$ cat config.mk
export PLATFORM = ihp-sg13g2
export DESIGN_NAME = byte_stripping_2f
export DESIGN_NICKNAME = d
export VERILOG_FILES = /design/src/rtl/byte_stripping_2f.sv
export SDC_FILE = /design/constraint.sdc
export NUM_CORES = 1
export LEC_CHECK = 0
export ABC_AREA = 0
export BUFFER_PORTS_ARGS = -buffer_cell sg13g2_buf_2
export CAP_MARGIN = 10
export CORE_ASPECT_RATIO = 1.5
export CORE_MARGIN = 20
export CORE_UTILIZATION = 55
export DETAILED_ROUTE_END_ITERATION = 8
export PLACE_DENSITY = 0.75
export SYNTH_ARGS = -nofsm -noshare
export SYNTH_HDL_FRONTEND = slang
export SYNTH_SLANG_ARGS = --single-unit
$ cat constraint.sdc
create_clock -name clk_2f -period 1.1 [get_ports clk_2f]
set_input_delay 0 -clock clk_2f [delete_from_list [all_inputs] [get_ports clk_2f]]
set_output_delay 0 -clock clk_2f [all_outputs]
set_load 0.02 [all_outputs]
$ cat src/rtl/byte_stripping_2f.sv
// byte_stripping_2f
// Splits a single byte stream running at the 2f rate into two aligned byte
// lanes (stripe 0 = even-position bytes, stripe 1 = odd-position bytes).
// The lanes change only on every second clk_2f edge (the clk_f-equivalent
// publish edge). A pair that completes between publish edges waits in a
// one-deep pending register. A lone byte is flushed as a half pair, with
// stripe 1 marked invalid, after FLUSH_TIMEOUT idle cycles.
//
// Collection states:
//   state    | meaning
//   ---------+----------------------------------------------------------
//   ST_EMPTY | lane_ptr = 0, no byte held; the next valid byte goes to hold0
//   ST_HALF  | lane_ptr = 1, hold0 occupied; waiting for the partner byte
//            | or for the idle flush
module byte_stripping_2f #(
  parameter int DATA_WIDTH    = 8,
  parameter int FLUSH_TIMEOUT = 4
) (
  input  logic                  clk_2f,
  input  logic                  reset,
  input  logic [DATA_WIDTH-1:0] data_in,
  input  logic                  valid_in,
  output logic [DATA_WIDTH-1:0] data_stripe_0,
  output logic [DATA_WIDTH-1:0] data_stripe_1,
  output logic                  valid_stripe_0,
  output logic                  valid_stripe_1,
  output logic                  phase_f,
  output logic                  overflow_err
);

  localparam int CNT_W = $clog2(FLUSH_TIMEOUT + 1);
  localparam logic [CNT_W-1:0] IDLE_LAST = CNT_W'(FLUSH_TIMEOUT - 1);

  typedef enum logic {
    ST_EMPTY = 1'b0,
    ST_HALF  = 1'b1
  } lane_state_t;

  lane_state_t           r_state;
  lane_state_t           w_state_nxt;
  logic [DATA_WIDTH-1:0] r_hold0;
  logic [DATA_WIDTH-1:0] w_hold0_nxt;
  logic [CNT_W-1:0]      r_idle_cnt;
  logic [CNT_W-1:0]      w_idle_cnt_nxt;

  // Pair produced by the collector on the current edge.
  logic                  w_pair_done;
  logic [DATA_WIDTH-1:0] w_pair_d0;
  logic [DATA_WIDTH-1:0] w_pair_d1;
  logic                  w_pair_v1;

  // One-deep pending slot for pairs completing off the publish edge.
  logic                  r_pend_valid;
  logic [DATA_WIDTH-1:0] r_pend_d0;
  logic [DATA_WIDTH-1:0] r_pend_d1;
  logic                  r_pend_v1;

  logic                  r_phase_f;
  logic [DATA_WIDTH-1:0] r_data_0;
  logic [DATA_WIDTH-1:0] r_data_1;
  logic                  r_valid_0;
  logic                  r_valid_1;
  logic                  r_overflow;

  // phase_f high before an edge marks that edge as a publish edge.
  logic                  w_publish;
  assign w_publish = r_phase_f;

  // Collector state, hold register and idle counter.
  always_ff @(posedge clk_2f) begin
    if (reset) begin
      r_state    <= ST_EMPTY;
      r_hold0    <= '0;
      r_idle_cnt <= '0;
    end else begin
      r_state    <= w_state_nxt;
      r_hold0    <= w_hold0_nxt;
      r_idle_cnt <= w_idle_cnt_nxt;
    end
  end

  // Next collector state; pair completion by partner byte or by idle flush.
  // A valid byte on the final idle edge wins over the flush.
  always_comb begin
    w_state_nxt    = r_state;
    w_hold0_nxt    = r_hold0;
    w_idle_cnt_nxt = '0;
    w_pair_done    = 1'b0;
    w_pair_d0      = r_hold0;
    w_pair_d1      = '0;
    w_pair_v1      = 1'b0;
    case (r_state)
      ST_EMPTY: begin
        if (valid_in) begin
          w_hold0_nxt = data_in;
          w_state_nxt = ST_HALF;
        end
      end
      ST_HALF: begin
        if (valid_in) begin
          w_pair_done = 1'b1;
          w_pair_d1   = data_in;
          w_pair_v1   = 1'b1;
          w_state_nxt = ST_EMPTY;
        end else if (r_idle_cnt == IDLE_LAST) begin
          w_pair_done = 1'b1;
          w_state_nxt = ST_EMPTY;
        end else begin
          w_idle_cnt_nxt = r_idle_cnt + 1'b1;
        end
      end
      default: begin
        w_state_nxt = ST_EMPTY;
      end
    endcase
  end

  // Phase marker, pending slot, lane outputs and overflow checker.
  always_ff @(posedge clk_2f) begin
    if (reset) begin
      r_phase_f    <= 1'b0;
      r_pend_valid <= 1'b0;
      r_pend_d0    <= '0;
      r_pend_d1    <= '0;
      r_pend_v1    <= 1'b0;
      r_data_0     <= '0;
      r_data_1     <= '0;
      r_valid_0    <= 1'b0;
      r_valid_1    <= 1'b0;
      r_overflow   <= 1'b0;
    end else begin
      r_phase_f <= ~r_phase_f;
      if (w_publish) begin
        if (r_pend_valid) begin
          // Older pair goes out first; a same-edge pair takes its slot.
          r_data_0     <= r_pend_d0;
          r_data_1     <= r_pend_d1;
          r_valid_0    <= 1'b1;
          r_valid_1    <= r_pend_v1;
          r_pend_valid <= w_pair_done;
          if (w_pair_done) begin
            r_pend_d0 <= w_pair_d0;
            r_pend_d1 <= w_pair_d1;
            r_pend_v1 <= w_pair_v1;
          end
        end else if (w_pair_done) begin
          r_data_0  <= w_pair_d0;
          r_data_1  <= w_pair_d1;
          r_valid_0 <= 1'b1;
          r_valid_1 <= w_pair_v1;
        end else begin
          r_valid_0 <= 1'b0;
          r_valid_1 <= 1'b0;
        end
      end else if (w_pair_done) begin
        if (r_pend_valid) begin
          r_overflow <= 1'b1;
        end else begin
          r_pend_valid <= 1'b1;
          r_pend_d0    <= w_pair_d0;
          r_pend_d1    <= w_pair_d1;
          r_pend_v1    <= w_pair_v1;
        end
      end
    end
  end

  assign data_stripe_0  = r_data_0;
  assign data_stripe_1  = r_data_1;
  assign valid_stripe_0 = r_valid_0;
  assign valid_stripe_1 = r_valid_1;
  assign phase_f        = r_phase_f;
  assign overflow_err   = r_overflow;

endmodule
==> results by stage, run 1 <==
Critical path:
- The depth of the worst register-to-register path is 6.
- The worst setup path is captured at a flop.
- The startpoint identified for the worst register-to-register timing path is r_idle_cnt[1].
- The critical path required time is 1.20 ns.
- The critical path class is reg -> reg.
- At the worst endpoint, the arrival time is 1.21 ns.
- The kind of cell with the highest combined delay along the critical path is compound AO/OA/AOI/OAI gates.
- The critical path's largest stage delay is 0.23 ns.
- The critical path goes through nand3b_1, a221oi_1, buf_4, buf_8, nand3_1, a21oi_1.
- The critical path contains buffers and inverters numbering 2 combined.
- The kind of start point of the critical path is a flop.
- For this design, the slowest cell found on the critical path is sg13g2_a221oi_1.
- The largest fanout of any net on the critical path is 8.
- The endpoint identified for the worst register-to-register timing path is r_pend_d1[1].
- In this run the register-to-register setup slack is -0.007 ns.

Yosys:
- The cell count after synthesis came out at 247.
- The total number of yosys warnings is 1.
- The count of distinct cell types in the synthesized netlist is 22.
- The mean instance size in the synthesized netlist is 17.6 um^2.
- The area of the mapped netlist is 4340 um^2.
- Counting flops and latches in the post-synthesis netlist gives 50.
- After synthesis, flip-flops and latches occupy 56.4% of the total area.

Floorplanning:
- Tap insertion was completed with 0 tapcells.
- The width of the chip is 113 um.
- In this run the vertical extent of the chip is 149 um.
- Once the floorplan was initialized, standard cells occupied 57.0% of the core.
- The total area inside the core boundary comes to 7620 um^2.
- The die covers 16700 um^2.
- The row count is 28.
- In this run the count of I/O pins placed on the die edge is 31.

Finish:
- The sequential cells in the finished layout cover a total of 2450 um^2.
- In the layout the commonest cells are sg13g2_tiehi, sg13g2_dfrbpq_1, sg13g2_buf_2, sg13g2_nand2_1, sg13g2_a21oi_1.
- The final layout contains 378 nets.
- Counting the fill cells in the layout gives 343.
- The ratio of cells with drive above 1 in the final layout is 17.0%.
- Summing all multi-input logic gate instances after layout gives 1590 um^2.
- The final cell count without fillers is 371.
- The most common library cell in the layout ignoring fill and taps is sg13g2_tiehi.
- 0 antenna diodes ended up in the layout.
- The area of all placed cells without fillers is 5500 um^2.
- The synthesis-to-layout area growth is 26.7%.

Job:
- The tool flagged a number of max-cap violations equal to 0.

Placed design:
- The worst setup slack before clock tree synthesis is 0.00660 ns.
- The sum of net half-perimeters after detailed placement is 5.81 mm.
- After detailed placement, the design holds a cell count of 340.
- The placed instances occupy a cell area of 5070 um^2.
- The routability-driven placement congestion ratio is 0.473.
- The number of buffers added on ports is 30.

Hold path:
- The worst hold path terminates at valid_stripe_1.
- The hold path startpoint is valid_in.
- The worst hold path cell count is 5.
- The path type of the worst min-delay path is in -> reg.

Route:
- After detailed routing, the wire length on Metal2 is 4.43 mm.
- The via count is 1986.
- In this run, the number of DRC markers left after iteration 0 of detailed routing was 128.
- After detailed routing, the Metal4 layer carries 194 um of wire.
- The number of optimization iterations in the first detailed-route pass is 4.
- Once detail routing completed, the nets flagged for antenna violations numbered 0.
- The detail-routed via count per cell is 5.35.
- The sum of Metal3 wire segment lengths after detailed routing is 3.03 mm.
- The routed design has 7.65 mm of wire.
- Dividing the detail-routed wire length by the instance count gives 20.6 um.
- After detailed routing, the number of remaining DRC violations is 0.

STA:
- The maximum clock skew at final layout is 0.00545 ns.
- The portion of the clock cycle consumed by the worst path in the final layout is 101%.
- The count of pins over their slew limit came to 0.
- Across all setup checks in the final design, the least slack found is -0.00662 ns.
- The worst slew margin relative to its limit is 88.2%.
- The total of endpoints with negative setup slack in the final report is 1.
- The number of failing hold endpoints at the final stage is 0.
- The pin slew with the least headroom to its limit is 0.295 ns.
- The max-fanout violation count was 0.
- Static timing analysis puts the maximum clock frequency at 0.904 GHz.
- Setup repair after global routing could not meet its margin everywhere.
- The final critical path time including I/O delays and setup is 1.11 ns.

Power and ir drop:
- The static leakage is 163 nW.
- The power density normalized to cell area is 648 nW/um^2.
- The worst-case IR drop observed on VDD is 4.71 mV.

Clock tree:
- The root buffer cell is sg13g2_buf_4.
- The clock slew at the register clock pins of the worst setup and hold paths is 0.05 ns.
- The maximum clock path buffer count is 2.
- The H-tree depth reported by CTS is 3.
- The clock net in this run drives a total of 50 sinks.
- The later-pin clock latency in the skew report is 0.23 ns.
- In this run, CTS created clock tree buffers numbering 9.
- The TritonCTS clock tree is built.

GRT:
- Global routing used 6.54% of the available tracks across all layers.
- The total overflow left after global routing is 0.
- The maximum number of pins on one net before global-route repair is 9.
- The first-pass GRT wire length is 11.7 mm.
- The via count of the first global-routing pass is 1979.
- The initial antenna violation count was 0.

Run status:
- The run finished, with violations left.
- The checks that failed: negative setup slack.
-- power breakdown --
group	switching [W]	internal (W)	total, W
Clock	0.000386	0.000318	0.000704
Combinational	0.000175	0.000140	0.000314
Sequential	0.0000228	0.00252	0.00255
Total	0.000583	0.00298	0.00356
-- state kept, by name, summed over array words and instances (netlist names) --
register,cells
r_pend_v1,1
r_idle_cnt,3
valid_stripe_0,1
overflow_err,1
r_pend_d1,8
r_state,1
phase_f,1
data_stripe_1,8
r_pend_valid,1
data_stripe_0,8
r_hold0,8
r_pend_d0,8
valid_stripe_1,1
-- synth_stat cells --
cell / instances / area, um^2
sg13g2_dfrbpq_1: 50 / 2450
sg13g2_nand2_1: 35 / 254
sg13g2_a21oi_1: 31 / 281
sg13g2_a221oi_1: 25 / 363
sg13g2_inv_1: 19 / 103
sg13g2_nand2b_1: 18 / 163
sg13g2_nor2_1: 13 / 94.3
sg13g2_buf_1: 10 / 72.6
sg13g2_nand3_1: 9 / 81.6
sg13g2_nor2b_1: 9 / 81.6
sg13g2_mux2_1: 8 / 145
sg13g2_nor3_1: 4 / 36.3
sg13g2_buf_4: 3 / 43.5
sg13g2_buf_8: 3 / 70.8
sg13g2_buf_2: 2 / 18.1
sg13g2_o21ai_1: 2 / 18.1
sg13g2_nand2_2: 1 / 10.9
sg13g2_nand3b_1: 1 / 12.7
sg13g2_nor2_2: 1 / 10.9
sg13g2_or2_1: 1 / 9.07
sg13g2_tiehi: 1 / 7.26
sg13g2_xnor2_1: 1 / 14.5
-- stage by stage --
step	hold slack (ns)	setup TNS [ns]	total power [W]	utilization, %
3_3_place_gp	0.187	0	0.00286	66.6
5_1_grt	0.0624	-1.04	0.00367	72.2
2_1_floorplan	0.106	0	0.00276	-
3_5_place_dp	0.194	0	0.00286	66.6
6_report	0.0621	-0.00662	0.00356	72.2
4_1_cts	0.0612	0	0.00357	70.8
-- area by class of cell --
type	instances	area share (%)
Sequential cell	50	44.6
Multi-Input combinational cell	159	28.9
Timing Repair Buffer	78	15.0
Tie cell	50	6.60
Clock buffer	9	2.37
Inverter	19	1.88
Clock inverter	6	0.594
-- cells by family (layout without fill, tap and decap cells) --
kind of cell    Yosys count  count (layout)  share of synthesized area [%]
flops                    50              50                           56.4
compound gates           58              58                           15.3
buf+inv                  37             112                           7.10
simple gates             92              92                           17.4
other cells               1              50                          0.167
xor+xnor                  1               1                          0.334
mux                       8               8                           3.34
-- worst max-delay path by stage --
stage,from,to,cells past startpoint
floorplan,phase_f,r_pend_d1[7],6
global placement,r_idle_cnt[1],r_pend_d1[0],6
detailed placement,r_idle_cnt[1],r_pend_d1[1],6
CTS,r_idle_cnt[1],r_pend_d1[1],6
global route,r_idle_cnt[1],r_pend_d1[1],6
finish,r_idle_cnt[1],r_pend_d1[1],6
-- tightest hold or removal path, cell delays in order --
cell	delay, ns
sg13g2_buf_2	0.07
sg13g2_nand2_1	0.04
sg13g2_o21ai_1	0.06
sg13g2_nor2_1	0.06
sg13g2_nor3_1	0.04
-- metal layers --
layer | up-vias | track usage (%) | part of all wire [%]
Metal2 | 862 | 18.3 | 58
Metal3 | 39 | 9.11 | 40
Metal1 | 1085 | - | -
Metal4 | 0 | 0 | 2.5
Metal5 | - | 0 | 0
-- timing repair --
action                                  in CTS  in global routing
gates resized for setup                      0                 16
endpoints found under the hold margin       17                  0
endpoints found under the setup margin       3                 31
setup buffers                                2                  5
hold buffers                                 9                  0
pin swaps                                    1                 18
(Power assumes the default switching activity.)
==> run 2: changes to the inputs <==
--- a/config.mk
+++ b/config.mk
@@ -12,7 +12,7 @@
 export CORE_MARGIN = 20
 export CORE_UTILIZATION = 55
 export DETAILED_ROUTE_END_ITERATION = 8
-export PLACE_DENSITY = 0.75
+export PLACE_DENSITY = 0.78
 export SYNTH_ARGS = -nofsm -noshare
 export SYNTH_HDL_FRONTEND = slang
 export SYNTH_SLANG_ARGS = --single-unit
==> run 2 against run 1 <==
The run now ends clean. Design area up 0.69%. Count of clock-buffer cells in the layout is the same. Sequential power about the same. Utilization rose by 0.50 points. Critical path depth unchanged.
==> results by stage, run 2 (synthesis results as in run 1) <==
Run status:
- The flow ran to the end, and the final reports show no timing, DRC or antenna violations.

Critical path:
- The master of the slowest instance on the critical path is sg13g2_dfrbpq_1.
- The sum of buffers and inverters on the critical path is 3 (+1).
- The worst register-to-register path begins at r_pend_valid.
- On the critical path the largest part of the delay comes from buffers and inverters.
- The largest fanout of any net on the critical path is 8 (unchanged).
- The arrival time of the worst setup path is 1.13 ns (-0.08 ns).
- STA classifies the critical path startpoint as a flop.
- The setup path with the least slack is of type reg -> reg.
- The most common cell type on the critical path is sg13g2_buf_2.
- The endpoint identified for the worst register-to-register timing path is data_stripe_0[1].
- The critical path goes through buf_2, a21oi_1, o21ai_1, buf_1, buf_2, a221oi_1.
- The capturing element type of the critical path is a flop.
- The critical path required time is 1.18 ns (-0.02 ns).
- The reg-to-reg setup timing slack is 0.06 ns (+0.06 ns).
- The depth of the worst register-to-register path came to 6 (unchanged).
- The critical path's largest stage delay is 0.20 ns (-0.03 ns).

Finish:
- The antenna diode count was 0 (unchanged).
- The top cell types in the final layout, fill and taps aside, are sg13g2_tiehi, sg13g2_dfrbpq_1, sg13g2_buf_2, sg13g2_nand2_1, sg13g2_a21oi_1.
- The most common library cell in the layout ignoring fill and taps is sg13g2_tiehi.
- The net count of the finished layout was 385 (+1.9%).
- The ratio of cells with drive above 1 in the final layout came to 16.7% (-0.31 points).
- The synthesis-to-layout area growth is 27.6%.

STA:
- The max-fanout violation count is 0 (unchanged).
- The worst slew margin relative to its limit came to 88.5% (+0.25 points).
- The smallest hold slack is 0.301 ns (+0.239 ns).
- The pin slew with the least headroom to its limit was 0.289 ns (-0.00617 ns).
- The number of failing hold endpoints at the final stage is 0 (unchanged).
- The count of pins over their slew limit is 0 (unchanged).
- The total of endpoints with negative setup slack in the final report came to 0 (-1).
- The sum of negative setup slack was 0 ns (+0.00662 ns).
- The maximum clock skew at final layout was 0.00470 ns (-0.000759 ns).
- The final critical path time including I/O delays and setup came to 1.04 ns (-0.0619 ns).
- The highest attainable clock frequency is 0.957 GHz (+5.9%).
- The portion of the clock cycle consumed by the worst path in the final layout is 95.0% (-5.6 points).
- Setup repair after global routing could not meet its margin everywhere.

Job:
- The count of maximum capacitance violations is 0 (unchanged).

Power and ir drop:
- The net switching power was 0.000599 W (+2.7%).
- The clock network fraction of total power is 19.9% (+0.2 points).
- The design internal power is 0.00298 W (about the same).
- The switching power share of the total is 16.7% (+0.36 points).
- The power density normalized to cell area is 647 nW/um^2 (-0.20%).
- The share of total power in sequential cells was 71.1% (-0.3 points).
- The worst-case vdd ir drop is 11.1 mV (+130%).
- The power share of the combinational group is 9.0% (+0.2 points).
- The static leakage is 158 nW (-3.2%).

Floorplanning:
- The tap cell count is 0 (unchanged).
- The width of the chip came to 113 um (unchanged).
- The die boundary height is 149 um (unchanged).
- The number of placed I/O pins is 31 (unchanged).
- The initial standard-cell utilization of the core is 57.0% (unchanged).
- The floorplan die area is 16700 um^2 (unchanged).
- The area of the core came to 7620 um^2 (unchanged).
- The row count was 28 (unchanged).

Route:
- The post-detailed-route wirelength per cell was 21.2 um (+2.6%).
- The number of optimization iterations in the first detailed-route pass is 4 (unchanged).
- The Metal4 wirelength from detailed routing was 115 um (-41%).
- The DRC marker count from the first detailed-route iteration is 117 (-8.6%).
- The total routed wire length on the Metal2 layer is 4.76 mm (+7.6%).
- The post-route DRC violation count is 0 (unchanged).
- The sum of routed wire length over all layers was 8.00 mm (+4.5%).
- The number of antenna-violating nets in the routed design came to 0 (unchanged).
- The detail-routed via count per cell is 5.39 (+0.77%).
- The sum of Metal3 wire segment lengths after detailed routing came to 3.12 mm (+3.0%).
- The via count was 2039 (+2.7%).

GRT:
- The via count of the first global-routing pass is 2013 (+1.7%).
- The first-pass GRT wire length was 12.4 mm (+5.9%).
- The all-layer global routing usage is 6.79% (+0.25 points).
- The maximum number of pins on one net before global-route repair was 9 (unchanged).
- The initial antenna violation count is 0 (unchanged).
- The total congestion overflow after global routing was 0 (unchanged).

Hold path:
- The hold path startpoint is data_stripe_1[4].
- The capture endpoint of the worst hold path is data_stripe_1[4].
- The worst hold path cell count was 2 (-3).
- In this run the worst hold path is classified as reg -> reg.

Clock tree:
- The maximum clock path buffer count is 2 (unchanged).
- The count of clock tree sinks was 50 (unchanged).
- The later-pin clock latency in the skew report is 0.23 ns (about the same).
- The number of clock buffers inserted by TritonCTS was 9 (unchanged).
- The H-tree depth reported by CTS was 3 (unchanged).
- The clock slew at the register clock pins of the worst setup and hold paths is 0.05 ns (about the same).
- The TritonCTS clock tree is built.
- The root buffer cell is sg13g2_buf_4.

Placed design:
- The number of buffers added on ports is 30 (unchanged).
- The routability-driven placement congestion ratio came to 0.476 (+0.74%).
- The sum of net half-perimeters after detailed placement is 6.03 mm (+3.7%).
## run 2: cell count changes in the layout (fill, tap and decap cells not counted), sizes merged
cell         delta
buf             +6
dlygate4sd3     +1
## run 2: per-layer routing
layer	share of wire, %	GRT usage, %	vias up
Metal5	0	0	-
Metal4	1.4	0	0
Metal3	39	9.30	32
Metal2	60	19.2	914
Metal1	-	-	1093
## run 2: final cells by class
class	instances	area [um^2]
clock buffers	9	131
clock inverters	6	32.7
fillers	358	2080
inverters	19	105
multi-input cells	159	1580
flip-flops and latches	50	2460
tie cells	50	363
repair buffers	85	871
## run 2: how the worst max path moves through the flow
stage                  startpoint               end  slack, ns  depth (start not counted)
detailed placement  r_idle_cnt[1]      r_pend_d0[3]       0.02                          6
CTS                 r_idle_cnt[0]  data_stripe_0[6]      0.001                          6
floorplan                 phase_f      r_pend_d1[7]        0.1                          6
global route        r_idle_cnt[1]      r_pend_d1[3]      -0.01                          6
finish               r_pend_valid  data_stripe_0[1]       0.06                          6
global placement    r_idle_cnt[0]  data_stripe_0[4]       0.05                          6
## run 2: repair_timing
item                                    4_1_cts  5_1_grt
gates resized for setup                       1       16
cloned                                        0        0
hold buffers                                 10        0
hold endpoints to repair                     22        0
pin swaps                                     0       14
endpoints found under the setup margin        3       33
setup buffers                                 2        9
## run 2: per-stage QoR
stage / setup WS (ns) / total power [W] / cell area [um^2] / utilization, % / instances
global route: -0.0146 / 0.00369 / 5540 / 72.7 / 378
finish: 0.0553 / 0.00358 / 5540 / 72.7 / 378
CTS: 0.000990 / 0.00358 / 5420 / 71.1 / 369
detailed placement: 0.0162 / 0.00286 / 5080 / 66.6 / 342
floorplan: 0.0973 / 0.00276 / 4700 / - / 296
global placement: 0.0550 / 0.00285 / 5080 / 66.6 / 342
## run 2: worst register-to-register path: stages (launching register included)
cell and delay, ns:
sg13g2_dfrbpq_1 0.20, sg13g2_buf_2 0.12, sg13g2_a21oi_1 0.08, sg13g2_o21ai_1 0.08, sg13g2_buf_1 0.12, sg13g2_buf_2 0.13, sg13g2_a221oi_1 0.17
## run 2: power by group through the flow
stage               clock network (W)  registers [W]  logic [W]
floorplan                           0        0.00259   0.000166
global placement                    0        0.00258   0.000275
detailed placement                  0        0.00258   0.000280
CTS                          0.000731        0.00254   0.000304
global route                 0.000792        0.00255   0.000351
finish                       0.000713        0.00255   0.000321
==> run 3: changes to the inputs <==
--- a/config.mk
+++ b/config.mk
@@ -8,11 +8,13 @@
 export ABC_AREA = 0
 export BUFFER_PORTS_ARGS = -buffer_cell sg13g2_buf_2
 export CAP_MARGIN = 10
+export CELL_PAD_IN_SITES_DETAIL_PLACEMENT = 1
+export CELL_PAD_IN_SITES_GLOBAL_PLACEMENT = 2
 export CORE_ASPECT_RATIO = 1.5
 export CORE_MARGIN = 20
-export CORE_UTILIZATION = 55
+export CORE_UTILIZATION = 33
 export DETAILED_ROUTE_END_ITERATION = 8
-export PLACE_DENSITY = 0.78
+export PLACE_DENSITY_LB_ADDON = 0.1
 export SYNTH_ARGS = -nofsm -noshare
 export SYNTH_HDL_FRONTEND = slang
 export SYNTH_SLANG_ARGS = --single-unit
==> run 3 against run 2 <==
Cell count decreased by 2.4%. Clock power increased by 3.5%. Critical path depth increased by 3. Non-clock buffer count decreased by 9. Global-route usage decreased by 1.4 points. Setup slack got worse by 0.016 ns. Largest cell class unchanged. Largest power group unchanged.
==> results by stage, run 3 (synthesis results as in run 1) <==
GRT:
- The maximum number of pins on one net before global-route repair is 9 (unchanged).
- The all-layer global routing usage came to 5.39% (-1.4 points).
- The total congestion overflow after global routing is 0 (unchanged).
- The initial antenna violation count was 0 (unchanged).
- The via count of the first global-routing pass was 2176 (+8.1%).
- The first-pass GRT wire length is 14.0 mm (+13%).

STA:
- The sum of negative setup slack is 0 ns (unchanged).
- The final critical path time including I/O delays and setup is 1.06 ns (+0.0163 ns).
- The worst slew margin relative to its limit is 90.2% (+1.8 points).
- The total of endpoints with negative setup slack in the final report is 0 (unchanged).
- The max-fanout violation count is 0 (unchanged).
- Setup repair after global routing could not meet its margin everywhere.
- The portion of the clock cycle consumed by the worst path in the final layout is 96.5% (+1.5 points).
- The number of failing hold endpoints at the final stage came to 0 (unchanged).
- The count of pins over their slew limit is 0 (unchanged).
- The pin slew with the least headroom to its limit is 0.245 ns (-0.0441 ns).
- The maximum clock skew at final layout was 0.00512 ns (+0.000420 ns).
- The highest attainable clock frequency is 0.943 GHz (-1.5%).

Route:
- The sum of Metal3 wire segment lengths after detailed routing is 3.88 mm (+24%).
- The post-route DRC violation count came to 0 (unchanged).
- The sum of routed wire length over all layers is 8.98 mm (+12%).
- The number of optimization iterations in the first detailed-route pass is 4 (unchanged).
- The number of antenna-violating nets in the routed design is 0 (unchanged).
- The DRC marker count from the first detailed-route iteration was 75 (-36%).
- The Metal4 wirelength from detailed routing is 58 um (-50%).
- The detail-routed via count per cell is 5.34 (-0.93%).
- The post-detailed-route wirelength per cell was 24.3 um (+15%).
- The via count is 1972 (-3.3%).
- The total routed wire length on the Metal2 layer came to 5.04 mm (+5.8%).

Critical path:
- The worst setup path is captured at a flop.
- Among all stages on the critical path, the largest delay is contributed by sg13g2_dlygate4sd3_1.
- The arrival time of the worst setup path is 1.18 ns (+0.05 ns).
- The critical path's largest stage delay is 0.35 ns (+0.15 ns).
- The largest fanout of any net on the critical path was 8 (unchanged).
- The reg-to-reg setup timing slack was 0.04 ns (-0.02 ns).
- Traced cell by cell, the critical path runs through dlygate4sd3_1, buf_2, inv_1, a221oi_1, buf_4, buf_16, buf_8, nand2b_1, a21oi_1.
- STA classifies the critical path startpoint as an input port.
- The critical path required time is 1.22 ns (+0.04 ns).
- The worst setup path is of the in -> reg kind.

Floorplanning:
- The area of the core is 12700 um^2 (+66%).
- The tap cell count is 0 (unchanged).
- The width of the chip is 134 um (+19%).
- The number of placed I/O pins came to 31 (unchanged).
- The floorplan die area is 24100 um^2 (+44%).
- The row count came to 36 (+29%).
- The die boundary height came to 180 um (+21%).
- The initial standard-cell utilization of the core is 34.3% (-23 points).

Placed design:
- The number of buffers added on ports is 30 (unchanged).
- The placed cell area is 5090 um^2 (+0.14%).
- The routability-driven placement congestion ratio was 0.486 (+2.0%).
- The sum of net half-perimeters after detailed placement is 6.83 mm (+13%).

Power and ir drop:
- The worst-case vdd ir drop is 3.35 mV (-70%).
- The power share of the combinational group is 9.2% (+0.2 points).
- The share of total power in sequential cells came to 70.4% (-0.7 points).
- The clock network fraction of total power is 20.4% (+0.5 points).
- The total power of the final layout was 0.00361 W (+0.94%).
- The switching power share of the total is 17.4% (+0.65 points).
- The static leakage is 437 nW (+180%).
- The design internal power is 0.00299 W (+0.15%).
- The net switching power was 0.000628 W (+4.8%).
- The power density normalized to cell area is 649 nW/um^2 (+0.31%).

Finish:
- The share of the core filled with cells in the final layout is 44.0% (-29 points).
- The synthesis-to-layout area growth is 28.4%.
- The number of fill cells is 892 (+150%).
- The area of all placed cells without fillers is 5570 um^2 (+0.62%).
- The antenna diode count came to 0 (unchanged).
- The net count of the finished layout is 376 (-2.3%).
- The ratio of cells with drive above 1 in the final layout came to 17.6% (+0.95 points).
- The area of the multi-input gates is 1610 um^2 (+1.7%).
- The flip-flop and latch area is 2450 um^2 (-0.15%).
- The most common library cell in the layout ignoring fill and taps is sg13g2_tiehi.
- In the layout the commonest cells are sg13g2_tiehi, sg13g2_dfrbpq_1, sg13g2_buf_2, sg13g2_nand2_1, sg13g2_a21oi_1.

Clock tree:
- The later-pin clock latency in the skew report came to 0.24 ns (about the same).
- The H-tree depth reported by CTS is 3 (unchanged).
- The TritonCTS clock tree is built.
- The count of clock tree sinks was 50 (unchanged).
- The clock slew at the register clock pins of the worst setup and hold paths is 0.05 ns (about the same).
- The maximum clock path buffer count is 2 (unchanged).
- The number of clock buffers inserted by TritonCTS is 9 (unchanged).
- The root buffer cell is sg13g2_buf_4.

Job:
- The count of maximum capacitance violations is 0 (unchanged).

Run status:
- The run finished with clean final reports.

Hold path:
- The path type of the worst min-delay path is reg -> reg.
-- run 3: cell count changes in the layout (fill, tap and decap cells not counted), sizes merged --
cell,before,now
buf,84,75
-- run 3: worst max-delay path, delay by kind of cell --
kind	cells	cell delay [ns]
buf+inv	6	0.87
compound gates	2	0.25
simple gates	1	0.07
-- run 3: per-stage QoR --
step,std cells,hold slack (ns),worst slack [ns]
floorplan,296,0.106,0.0973
global placement,340,0.202,-0.00518
detailed placement,340,0.203,0.00673
CTS,366,0.297,0.00119
global route,369,0.310,-0.0240
finish,369,0.294,0.0390
-- run 3: power groups by stage --
stage	clock (W)	sequential [W]	combinational (W)
after floorplan	0	0.00259	0.000166
after global placement	0	0.00258	0.000294
after detailed placement	0	0.00258	0.000293
after CTS	0.000775	0.00254	0.000316
after global routing	0.000846	0.00255	0.000369
final	0.000738	0.00255	0.000331
-- run 3: worst paths after layout --
path                  from       endpoint  cells after the start
min reg2reg  r_idle_cnt[2]  r_idle_cnt[2]                      2
max               valid_in   r_pend_d0[1]                      9
min          r_idle_cnt[2]  r_idle_cnt[2]                      2
max reg2reg  r_idle_cnt[2]   r_pend_d0[1]                      7
-- run 3: layout make-up --
cell class | count | area share [%]
Clock buffer | 9 | 2.34
Clock inverter | 6 | 0.586
Inverter | 19 | 1.86
Multi-Input combinational cell | 159 | 28.8
Sequential cell | 50 | 44.0
Tie cell | 50 | 6.51
Timing Repair Buffer | 76 | 15.9
-- run 3: metal layers --
metal | vias to the layer above | part of all wire [%] | GRT usage (%)
Metal1 | 1079 | - | -
Metal2 | 889 | 56 | 14.2
Metal3 | 4 | 43 | 8.07
Metal5 | - | 0 | 0
Metal4 | 0 | 0.65 | 0
-- run 3: repair_timing --
item,in CTS,in global routing
resized for setup,0,20
setup buffers,1,3
endpoints found under the hold margin,21,0
hold buffers,10,0
endpoints found under the setup margin,10,35
pin swaps,0,10
